<file path="config.mk">
export PLATFORM = asap7
export DESIGN_NAME = byter_uart_tx_flat
export DESIGN_NICKNAME = d
export VERILOG_FILES = /design/src/rtl/byter_uart_tx_pkg.sv /design/src/rtl/byter_uart_tx_if.sv /design/src/rtl/byter_sync_fifo.sv /design/src/rtl/byter_uart_tx.sv /design/src/flat_wrapper.sv
export SDC_FILE = /design/constraint.sdc
export NUM_CORES = 1
export LEC_CHECK = 0
export ABC_AREA = 1
export BUFFER_PORTS_ARGS = -buffer_cell BUFx2_ASAP7_75t_R
export CORE_MARGIN = 1.2
export CORE_UTILIZATION = 50
export CORNER = BC
export CTS_CLUSTER_SIZE = 14
export DETAILED_ROUTE_END_ITERATION = 10
export PLACE_DENSITY = 0.73
export SYNTH_ARGS = -nofsm -noshare
export SYNTH_HDL_FRONTEND = slang
export SYNTH_SLANG_ARGS = --single-unit
</file>
<file path="constraint.sdc">
# times in ps, capacitances in fF
create_clock -name clk -period 215 [get_ports clk]
set_clock_uncertainty 10 [all_clocks]
set_input_delay 21.5 -clock clk [delete_from_list [all_inputs] [get_ports clk]]
set_output_delay 21.5 -clock clk [all_outputs]
set_load 5 [all_outputs]
</file>
<file path="src/rtl/byter_uart_tx_pkg.sv">
// byter_uart_tx_pkg: shared status/control bit positions, FSM states and status packing
package byter_uart_tx_pkg;

    localparam int ST_FULL    = 0;
    localparam int ST_EMPTY   = 1;
    localparam int ST_BUSY    = 2;
    localparam int ST_CNT_LSB = 3;
    localparam int ST_OVF     = 6;

    localparam int CTL_WR     = 0;
    localparam int CTL_OVFCLR = 1;

    typedef enum logic [1:0] {
        IDLE  = 2'd0,
        START = 2'd1,
        DATA  = 2'd2,
        STOP  = 2'd3
    } tx_state_e;

    function automatic logic [7:0] pack_status(
        input logic       full,
        input logic       empty,
        input logic       busy,
        input logic [2:0] cnt,
        input logic       ovf
    );
        logic [7:0] s;
        s = '0;
        s[ST_FULL]                 = full;
        s[ST_EMPTY]                = empty;
        s[ST_BUSY]                 = busy;
        s[ST_CNT_LSB+2:ST_CNT_LSB] = cnt;
        s[ST_OVF]                  = ovf;
        return s;
    endfunction

endpackage

</file>
<file path="src/rtl/byter_uart_tx_if.sv">
// byter_uart_tx_if: port bundle between the byter core ports and the UART transmitter
//   tx_data : data byte from a core out_port
//   tx_ctrl : control byte from a core out_port (bit0 write toggle, bit1 overflow clear)
//   status  : status byte to a core in_port
//   tx      : serial line, idle high
interface byter_uart_tx_if;
    logic [7:0] tx_data;
    logic [7:0] tx_ctrl;
    logic [7:0] status;
    logic       tx;
    modport master (output tx_data, tx_ctrl, input status, tx);
    modport slave  (input tx_data, tx_ctrl, output status, tx);
endinterface

</file>
<file path="src/rtl/byter_sync_fifo.sv">
// byter_sync_fifo: small synchronous FIFO with show-ahead read and occupancy count
//   clk, reset : clock, asynchronous active-high reset
//   push/wr_data : enqueue (ignored when full unless popping in the same cycle)
//   pop/rd_data  : dequeue, rd_data is the current head (ignored when empty)
//   full, empty, count : occupancy flags and number of stored entries
module byter_sync_fifo #(
    parameter int WIDTH = 8,
    parameter int DEPTH = 4,
    localparam int AW = DEPTH > 1 ? $clog2(DEPTH) : 1,
    localparam int CW = $clog2(DEPTH + 1)
) (
    input  logic             clk,
    input  logic             reset,
    input  logic             push,
    input  logic [WIDTH-1:0] wr_data,
    input  logic             pop,
    output logic [WIDTH-1:0] rd_data,
    output logic             full,
    output logic             empty,
    output logic [CW-1:0]    count
);
    logic [WIDTH-1:0] mem [DEPTH];
    logic [AW-1:0]    wptr, rptr;
    logic             do_push, do_pop;

    assign full    = count == CW'(DEPTH);
    assign empty   = count == '0;
    assign do_pop  = pop && !empty;
    // When full, a same-cycle pop frees the head slot, which the write then reuses.
    assign do_push = push && (!full || do_pop);
    assign rd_data = mem[rptr];

    always_ff @(posedge clk)
        if (do_push) mem[wptr] <= wr_data;

    always_ff @(posedge clk or posedge reset)
        if (reset) begin
            wptr  <= '0;
            rptr  <= '0;
            count <= '0;
        end else begin
            wptr  <= do_push ? (wptr == AW'(DEPTH - 1) ? '0 : wptr + 1'b1) : wptr;
            rptr  <= do_pop ? (rptr == AW'(DEPTH - 1) ? '0 : rptr + 1'b1) : rptr;
            count <= count + CW'(do_push) - CW'(do_pop);
        end
endmodule

</file>
<file path="src/rtl/byter_uart_tx.sv">
// byter_uart_tx: port-mapped 8N1 UART transmitter with toggle-triggered writes and a byte FIFO
//   clk, reset : clock, asynchronous active-high reset
//   bus.tx_data : byte to queue when a write toggle is seen
//   bus.tx_ctrl : bit0 write toggle, bit1 overflow clear (level), bits7:2 ignored
//   bus.status  : bit0 full, bit1 empty, bit2 busy, bits5:3 count, bit6 overflow, bit7 zero
//   bus.tx      : serial output, idle high
module byter_uart_tx
    import byter_uart_tx_pkg::*;
#(
    parameter int CLKS_PER_BIT = 4,
    parameter int FIFO_DEPTH   = 4
) (
    input logic            clk,
    input logic            reset,
    byter_uart_tx_if.slave bus
);
    localparam int BW = $clog2(CLKS_PER_BIT);
    localparam int CW = $clog2(FIFO_DEPTH + 1);

    tx_state_e     state, state_d;
    logic [BW-1:0] baud, baud_d;
    logic [2:0]    bit_cnt, bit_d;
    logic [7:0]    shift, shift_d, head;
    logic [CW-1:0] count;
    logic          tgl_q, ovf, wr_ev, pop, full, empty, last;
    logic          ctrl_unused;

    assign ctrl_unused = &bus.tx_ctrl[7:2];
    // The core has no write strobe: any change of the toggle bit is one write.
    assign wr_ev = bus.tx_ctrl[CTL_WR] != tgl_q;
    assign last  = baud == BW'(CLKS_PER_BIT - 1);

    byter_sync_fifo #(.WIDTH(8), .DEPTH(FIFO_DEPTH)) u_fifo (
        .clk     (clk),
        .reset   (reset),
        .push    (wr_ev),
        .wr_data (bus.tx_data),
        .pop     (pop),
        .rd_data (head),
        .full    (full),
        .empty   (empty),
        .count   (count)
    );

    always_ff @(posedge clk or posedge reset)
        if (reset) begin
            state   <= IDLE;
            baud    <= '0;
            bit_cnt <= '0;
            shift   <= '0;
            tgl_q   <= 1'b0;
            ovf     <= 1'b0;
        end else begin
            state   <= state_d;
            baud    <= baud_d;
            bit_cnt <= bit_d;
            shift   <= shift_d;
            tgl_q   <= bus.tx_ctrl[CTL_WR];
            ovf     <= wr_ev && full && !pop ? 1'b1 : bus.tx_ctrl[CTL_OVFCLR] ? 1'b0 : ovf;
        end

    always_comb begin
        state_d = state;
        baud_d  = last ? '0 : baud + 1'b1;
        bit_d   = bit_cnt;
        shift_d = shift;
        pop     = 1'b0;
        case (state)
            IDLE: begin
                baud_d = '0;
                if (!empty) begin
                    pop     = 1'b1;
                    shift_d = head;
                    state_d = START;
                end
            end
            START: if (last) begin
                bit_d   = '0;
                state_d = DATA;
            end
            DATA: if (last) begin
                shift_d = shift >> 1;
                bit_d   = bit_cnt + 3'd1;
                state_d = bit_cnt == 3'd7 ? STOP : DATA;
            end
            STOP: if (last) begin
                // Chain straight into the next start bit so queued frames have no idle gap.
                pop     = !empty;
                shift_d = empty ? shift : head;
                state_d = empty ? IDLE : START;
            end
            default: state_d = IDLE;
        endcase
    end

    assign bus.tx     = state == START ? 1'b0 : state == DATA ? shift[0] : 1'b1;
    assign bus.status = pack_status(full, empty, state != IDLE, 3'(count), ovf);
endmodule
</file>
<file path="src/flat_wrapper.sv">
// flat-port wrapper written by rule: the top's interface ports become plain ports
module byter_uart_tx_flat import byter_uart_tx_pkg::*;
#(
    parameter int CLKS_PER_BIT = 4,
    parameter int FIFO_DEPTH   = 4
)
  (clk, reset, bus_tx_data, bus_tx_ctrl, bus_status, bus_tx);
  byter_uart_tx_if bus_i ();
  input logic clk;
  input logic reset;
  input wire logic [$bits(bus_i.tx_data)-1:0] bus_tx_data;
  input wire logic [$bits(bus_i.tx_ctrl)-1:0] bus_tx_ctrl;
  output wire logic [$bits(bus_i.status)-1:0] bus_status;
  output wire logic [$bits(bus_i.tx)-1:0] bus_tx;
  assign bus_i.tx_data = bus_tx_data;
  assign bus_i.tx_ctrl = bus_tx_ctrl;
  assign bus_status = bus_i.status;
  assign bus_tx = bus_i.tx;
  byter_uart_tx #(.CLKS_PER_BIT(CLKS_PER_BIT), .FIFO_DEPTH(FIFO_DEPTH)) u_core (.clk(clk), .reset(reset), .bus(bus_i));
endmodule
</file>
==> flow_summary.yaml, run 1 <==
global_route:
  globalRouteOverflowTotal: 0
  grt_util_all_layers: 0.0665
  grt_start_max_net_pins: 25
  first_global_vias: 2875
  grt_pass1_wl_um: 1310
worst_setup_path:
  worstPathRequired_ps: 184
  ff2ff_setup_slack_ps: -6
  reg2reg_depth: 8
  worstPathMaxFanout: 3
  timing.rr.start: "u_core.u_fifo.count[1]$_DFF_PP0_"
  crit_arrival_ps: 190
  r2r_end: "u_core.u_fifo.wptr[1]$_DFFE_PP0P_"
  critical_path.endpoint_type: "primary output"
  crit_type: "register to primary output"
  timing.critical_path.from_type: "register"
sta:
  grt_setup_unrepaired: "yes"
  finalWorstSetupSlack_ps: -6.16
  timing.final.setup_violations: 21
  max-slew-margin-rel: 0.537
  tightestPinTransition_ps: 148
  timing.hold.ws_ps: -1.11
  timing.final.max_slew_violations: 0
  timing.final.hold_violations: 4
  timing.final.crit_period_ps: 221
  final.period_utilization: 1.03
  max_freq_mhz: 4520
cts:
  numCtsBuffers: 5
  htreeDepth: 2
  clk-insertion-delay-late_ps: 43
  cts.sinks: 56
  clock_path_buffers: 2
  tritoncts: "done"
  clk_pin_slew_ps: 36
  clock_tree.root_cell: "BUFx2_ASAP7_75t_R"
power_and_ir_drop:
  clockPowerShare: 0.063
  power_report.internal_total_mw: 1.61
  pwr_density_cell_mw_per_mm2: 49300
  power.static_leakage_nw: 29.8
  ir_worst_vdd_mv: 19.6
  swShare: 0.428
  power_frac_comb: 0.634
  sequentialPowerShare: 0.303
  power.switching_mw: 1.20
route:
  m3_length_um: 419
  drc_errors: 0
  ratio_of_routed_vias_to_standard_cells: 6.15
  m2_length_um: 317
  wl_per_cell_um: 1.62
  finalWirelength_um: 814
  wl_m4_um: 57
  drt_pre_antenna_iters: 4
  vias: 3088
  drt-initial-drc-count: 49
  final_antenna_net_count: 0
finish:
  final_cell_area_um2: 57.1
  layout-area-overhead-vs-synth_pct: 21.4
  filler_cell_count: 470
  antenna-diode-count: 0
  multi_input_comb_area_um2: 24.8
  seq_area_um2: 18.4
  final_nets: 450
  most-common-layout-cells: "AO21x1_ASAP7_75t_R, BUFx2_ASAP7_75t_R, BUFx3_ASAP7_75t_R, INVx1_ASAP7_75t_R, DFFHQNx1_ASAP7_75t_R"
  finalCoreUtilization: 0.629
  ratio_of_cells_with_drive_above_1_in_the_final_layout: 0.324
  layout.cells.most_common: "AO21x1_ASAP7_75t_R"
synth:
  cell_count_after_synthesis: 342
  yosysTopAreaCellShare: 0.198
  yosysWarningCount: 1
  syn-cell-area_um2: 47.0
  yosysSeqAreaShare: 0.392
  synth_top_cells_by_area: "DFFHQNx1_ASAP7_75t_R, DFFASRHQNx1_ASAP7_75t_R, AO21x1_ASAP7_75t_R"
  synth.distinct_cells: 32
  synthesis.area_per_instance_um2: 0.138
  postSynthRegisterBits: 56
  yosys.area.top_type: "DFFHQNx1_ASAP7_75t_R"
status:
  run_status: "complete, but fails checks"
  violated_checks: "hold timing, setup timing"
floorplan:
  floorplan.rows: 35
  die_area_um2: 146
  placeableCoreArea_um2: 90.8
  die_height_um: 12.1
  initial_core_util: 0.518
  fp.dieW_um: 12.1
  io_pins: 27
placed_design:
  dp_hpwl_um: 559
  globalplace.congestion: 0.529
  placed_area_um2: 51.9
  portBuffers: 19
worst_hold_path:
  holdCritPathClass: "primary input to async pin"
job:
  max-cap-violations: 0
==> Yosys cell counts <==
cell / n
OAI21x1_ASAP7_75t_R: 6
AND2x2_ASAP7_75t_R: 3
BUFx12f_ASAP7_75t_R: 1
NAND3x2_ASAP7_75t_R: 1
BUFx3_ASAP7_75t_R: 3
AO21x2_ASAP7_75t_R: 3
XOR2x2_ASAP7_75t_R: 7
AND3x1_ASAP7_75t_R: 7
TIELOx1_ASAP7_75t_R: 1
XNOR2x2_ASAP7_75t_R: 2
FAx1_ASAP7_75t_R: 1
DFFASRHQNx1_ASAP7_75t_R: 24
NAND2x2_ASAP7_75t_R: 3
INVx1_ASAP7_75t_R: 36
OA21x2_ASAP7_75t_R: 6
AO21x1_ASAP7_75t_R: 55
NOR2x1_ASAP7_75t_R: 31
NAND3x1_ASAP7_75t_R: 17
NOR2x2_ASAP7_75t_R: 1
NOR3x1_ASAP7_75t_R: 16
INVx2_ASAP7_75t_R: 6
BUFx6f_ASAP7_75t_R: 5
NAND2x1_ASAP7_75t_R: 21
OR3x1_ASAP7_75t_R: 1
AND3x4_ASAP7_75t_R: 1
DFFHQNx1_ASAP7_75t_R: 32
XOR2x1_ASAP7_75t_R: 1
OAI22x1_ASAP7_75t_R: 4
AOI21x1_ASAP7_75t_R: 24
BUFx2_ASAP7_75t_R: 21
NOR3x2_ASAP7_75t_R: 1
TIEHIx1_ASAP7_75t_R: 1
==> registers in the layout (all words and copies together) (netlist names) <==
register,cells
u_core.u_fifo.mem,32
u_core.shift,8
u_core.bit_cnt,3
u_core.u_fifo.count,3
u_core.baud,2
u_core.state,2
u_core.u_fifo.rptr,2
u_core.u_fifo.wptr,2
u_core.ovf,1
u_core.tgl_q,1
==> routing by layer <==
layer	global-route usage	part of all wire	vias to the layer above
M3	0.138	0.51	118
M1	-	-	1238
M2	0.153	0.39	1715
M4	0.0153	0.070	17
M6	0	0	0
M5	0.0166	0.023	0
M7	0	0	-
==> cell families (layout without fill, tap and decap cells) <==
kind of cell             Yosys count  count (layout)  share of synthesized area
AND/OR/NAND/NOR                  103             103                      0.259
AO/OA/AOI/OAI                     98              98                      0.209
buffers and inverters             72             139                      0.100
flip-flops                        56              56                      0.392
XOR/XNOR                          10              10                     0.0344
other                              2              25                    0.00186
adder cells (fa/ha/maj)            1               1                    0.00434
==> layout make-up <==
| class | instances | share of cell area |
|---|---|---|
| clock buffers | 8 | 0.0112 |
| inverters | 42 | 0.0340 |
| multi-input cells | 212 | 0.434 |
| flip-flops and latches | 56 | 0.323 |
| well taps | 70 | 0.0357 |
| tie cells | 25 | 0.0191 |
| repair buffers | 89 | 0.143 |
==> power groups by stage <==
stage | clock network, mW | registers (mW) | logic (mW)
final | 0.178 | 0.852 | 1.78
after floorplan | 0 | 0.862 | 1.39
after detailed placement | 0 | 0.868 | 1.63
after CTS | 0.179 | 0.852 | 1.67
after global routing | 0.187 | 0.865 | 1.87
after global placement | 0 | 0.866 | 1.61
==> critical path, stage by stage (launching register included) <==
cell                     delay, ps
DFFASRHQNx1_ASAP7_75t_R         57
BUFx3_ASAP7_75t_R               19
XNOR2x2_ASAP7_75t_R             25
BUFx3_ASAP7_75t_R               13
AO21x1_ASAP7_75t_R              15
BUFx3_ASAP7_75t_R               17
==> per-stage QoR <==
step | power [mW] | std cells | setup slack, ps | setup TNS [ps] | hold slack [ps]
global placement | 2.47 | 457 | 0.160 | 0 | 14.2
finish | 2.81 | 502 | -6.16 | -75.9 | -1.11
detailed placement | 2.50 | 457 | -3.73 | -3.73 | 14.3
CTS | 2.71 | 487 | -7.10 | -69.7 | 0.0393
global route | 2.92 | 502 | -14.9 | -329 | 0.459
floorplan | 2.25 | 365 | -17.5 | -91.7 | 1.53
==> how the worst max path moves through the flow <==
stage                                        end                   startpoint
5_1_grt        u_core.u_fifo.mem[0][5]$_DFFE_PP_  u_core.state[0]$_DFFE_PP0P_
2_1_floorplan   u_core.u_fifo.count[2]$_DFF_PP0_  u_core.state[0]$_DFFE_PP0P_
6_report                                  bus_tx  u_core.state[0]$_DFFE_PP0P_
3_5_place_dp    u_core.u_fifo.count[2]$_DFF_PP0_  u_core.state[0]$_DFFE_PP0P_
3_3_place_gp    u_core.u_fifo.count[2]$_DFF_PP0_  u_core.state[0]$_DFFE_PP0P_
4_1_cts                                   bus_tx  u_core.state[0]$_DFFE_PP0P_
==> repair_timing <==
item | in CTS | in global routing
resized for setup | 1 | 25
hold endpoints to repair | 34 | 1
setup buffers | 4 | 13
hold buffers | 18 | 1
pin swaps | 2 | 5
setup endpoints to repair | 3 | 36
gates cloned | 0 | 3
No activity file was read; power rests on OpenSTA's default activity.
==> run 2: changes to the inputs <==
--- a/config.mk
+++ b/config.mk
@@ -8,11 +8,11 @@
 export ABC_AREA = 1
 export BUFFER_PORTS_ARGS = -buffer_cell BUFx2_ASAP7_75t_R
 export CORE_MARGIN = 1.2
-export CORE_UTILIZATION = 50
+export CORE_UTILIZATION = 54
 export CORNER = BC
 export CTS_CLUSTER_SIZE = 14
 export DETAILED_ROUTE_END_ITERATION = 10
-export PLACE_DENSITY = 0.73
+export PLACE_DENSITY = 0.77
 export SYNTH_ARGS = -nofsm -noshare
 export SYNTH_HDL_FRONTEND = slang
 export SYNTH_SLANG_ARGS = --single-unit
==> run 2 against run 1 <==
Effect of this change: the run still ends with hold timing, setup timing unresolved; design area is 3.8% lower; utilization rose by 1.5 points; sequential power about the same; combinational power decreased by 6%; routed wire length fell by 5.5%; flip-flop and latch count did not move; final cell count is 2.2% lower; sequential share of layout area rose by 1.3 points; non-clock buffer count is 9 lower; clock-buffer cell count did not move; largest power group unchanged.
==> flow_summary.yaml, run 2 (same netlist as run 1, synthesis figures left out) <==
cts:
  numCtsBuffers: 5
  clk-insertion-delay-late_ps: 43
  clock_path_buffers: 2
  cts.sinks: 56
  clock_tree.root_cell: "BUFx2_ASAP7_75t_R"
  htreeDepth: 2
  clk_pin_slew_ps: 35
  tritoncts: "done"
finish:
  layout-area-overhead-vs-synth_pct: 16.8
  most-common-layout-cells: "AO21x1_ASAP7_75t_R, BUFx2_ASAP7_75t_R, INVx1_ASAP7_75t_R, DFFHQNx1_ASAP7_75t_R, NOR2x1_ASAP7_75t_R"
  filler_cell_count: 433
  largest_registers: "u_core.u_fifo.mem x32, u_core.shift x8"
  layout.cells.most_common: "AO21x1_ASAP7_75t_R"
  largest_register_ffs: 32
  final_cell_area_um2: 54.9
  final_nets: 441
  ratio_of_cells_with_drive_above_1_in_the_final_layout: 0.293
  top_register: "u_core.u_fifo.mem"
  antenna-diode-count: 0
  finalCoreUtilization: 0.644
sta:
  grt_setup_unrepaired: "yes"
  timing.final.hold_violations: 3
  fin_setup_tns_ps: -11.2
  finalWorstSetupSlack_ps: -7.50
  timing.final.crit_period_ps: 223
  tightestPinTransition_ps: 146
  timing.hold.ws_ps: -1.16
  timing.final.max_slew_violations: 0
  timing.final.setup_violations: 4
  max-slew-margin-rel: 0.543
  max_freq_mhz: 4490
  final.period_utilization: 1.03
worst_setup_path:
  critical_path.endpoint_type: "register"
  crit_type: "register to register"
  timing.critical_path.mode_cell: "NOR2x1_ASAP7_75t_R"
  critPathTopFamily: "simple AND/OR/NAND/NOR gates"
  worstPathMaxFanout: 3
  critical-path-slowest-cell: "DFFASRHQNx1_ASAP7_75t_R"
  worst_path_largest_cell_delay_ps: 48
  worstPathRequired_ps: 239
  timing.critical_path.from_type: "register"
  reg2reg_depth: 10
  ff2ff_setup_slack_ps: -8
  crit_buf_inv: 2
  crit_path_cell_trace: "BUFx3 -> XOR2x1 -> NOR2x1 -> NAND2x2 -> NOR2x1 -> INVx2 -> NAND2x1 -> AND2x2 -> FAx1 -> XOR2x2"
  path_depth: 10
  timing.rr.start: "u_core.state[0]$_DFFE_PP0P_"
  r2r_end: "u_core.u_fifo.count[2]$_DFF_PP0_"
  crit_arrival_ps: 246
route:
  wl_per_cell_um: 1.57
  drc_errors: 0
  final_antenna_net_count: 0
  ratio_of_routed_vias_to_standard_cells: 6.18
  vias: 3035
  drt_pre_antenna_iters: 4
  drt-initial-drc-count: 23
  finalWirelength_um: 769
global_route:
  grt_pass1_wl_um: 1290
  grt_start_max_net_pins: 25
  globalRouteOverflowTotal: 0
  grt_util_all_layers: 0.0709
  first_global_vias: 2926
placed_design:
  dp_hpwl_um: 552
  place_ws_ps: -2.22
  placed_area_um2: 51.8
  portBuffers: 19
  globalplace.congestion: 0.526
floorplan:
  initial_core_util: 0.552
  io_pins: 27
  die_height_um: 11.7
  die_area_um2: 138
  floorplan.rows: 34
  placeableCoreArea_um2: 85.3
  fp.dieW_um: 11.7
power_and_ir_drop:
  pwr_density_cell_mw_per_mm2: 49200
  ir_worst_vdd_mv: 11.5
  power.static_leakage_nw: 28.4
status:
  run_status: "complete, but fails checks"
  violated_checks: "hold timing, setup timing"
job:
  max-cap-violations: 0
worst_hold_path:
  holdCritPathClass: "primary input to async pin"
run 2: cell types whose count changed in the layout (fill, tap and decap cells not counted), sizes merged:
cell	delta
BUF	-9
run 2: power by group:
group | total [mW] | switching, mW | internal (mW)
Clock | 0.183 | 0.119 | 0.0647
Combinational | 1.67 | 0.910 | 0.756
Sequential | 0.852 | 0.126 | 0.726
run 2: cell type report:
type	count	area, um2	area share
flip-flops and latches	56	18.4	0.336
repair buffers	80	6.93	0.126
tie cells	25	1.09	0.0199
well taps	68	1.98	0.0361
inverters	42	1.94	0.0353
multi-input cells	212	23.9	0.435
clock buffers	8	0.685	0.0125
run 2: what timing repair did:
| item | 4_1_cts | 5_1_grt |
|---|---|---|
| gates cloned | 0 | 2 |
| hold endpoints to repair | 34 | 1 |
| hold buffers | 22 | 1 |
| gates resized for setup | 1 | 8 |
| pin swaps | 1 | 2 |
| setup buffers | 3 | 5 |
| endpoints found under the setup margin | 2 | 15 |
run 2: metal layers:
layer	wire, um	global-route usage	vias to the layer above
M3	401	0.154	105
M2	305	0.156	1686
M7	0	0	-
M6	0	0	0
M4	50	0.0178	16
M5	11	0.0142	2
M1	-	-	1226
run 2: through the flow:
stage	std cells	power, mW
after CTS	486	2.69
after detailed placement	453	2.49
after global routing	491	2.80
after global placement	453	2.47
final	491	2.70
after floorplan	365	2.25
run 2: worst max path at each step:
| stage | startpoint | endpoint | slack (ps) |
|---|---|---|---|
| floorplan | u_core.state[0]$_DFFE_PP0P_ | u_core.u_fifo.count[2]$_DFF_PP0_ | -18 |
| global placement | u_core.state[0]$_DFFE_PP0P_ | u_core.u_fifo.count[2]$_DFF_PP0_ | 0.4 |
| detailed placement | u_core.state[0]$_DFFE_PP0P_ | u_core.u_fifo.count[2]$_DFF_PP0_ | -2 |
| CTS | u_core.state[0]$_DFFE_PP0P_ | u_core.u_fifo.count[2]$_DFF_PP0_ | -7 |
| global route | u_core.state[0]$_DFFE_PP0P_ | u_core.u_fifo.count[2]$_DFF_PP0_ | -14 |
| finish | u_core.state[0]$_DFFE_PP0P_ | u_core.u_fifo.count[2]$_DFF_PP0_ | -8 |
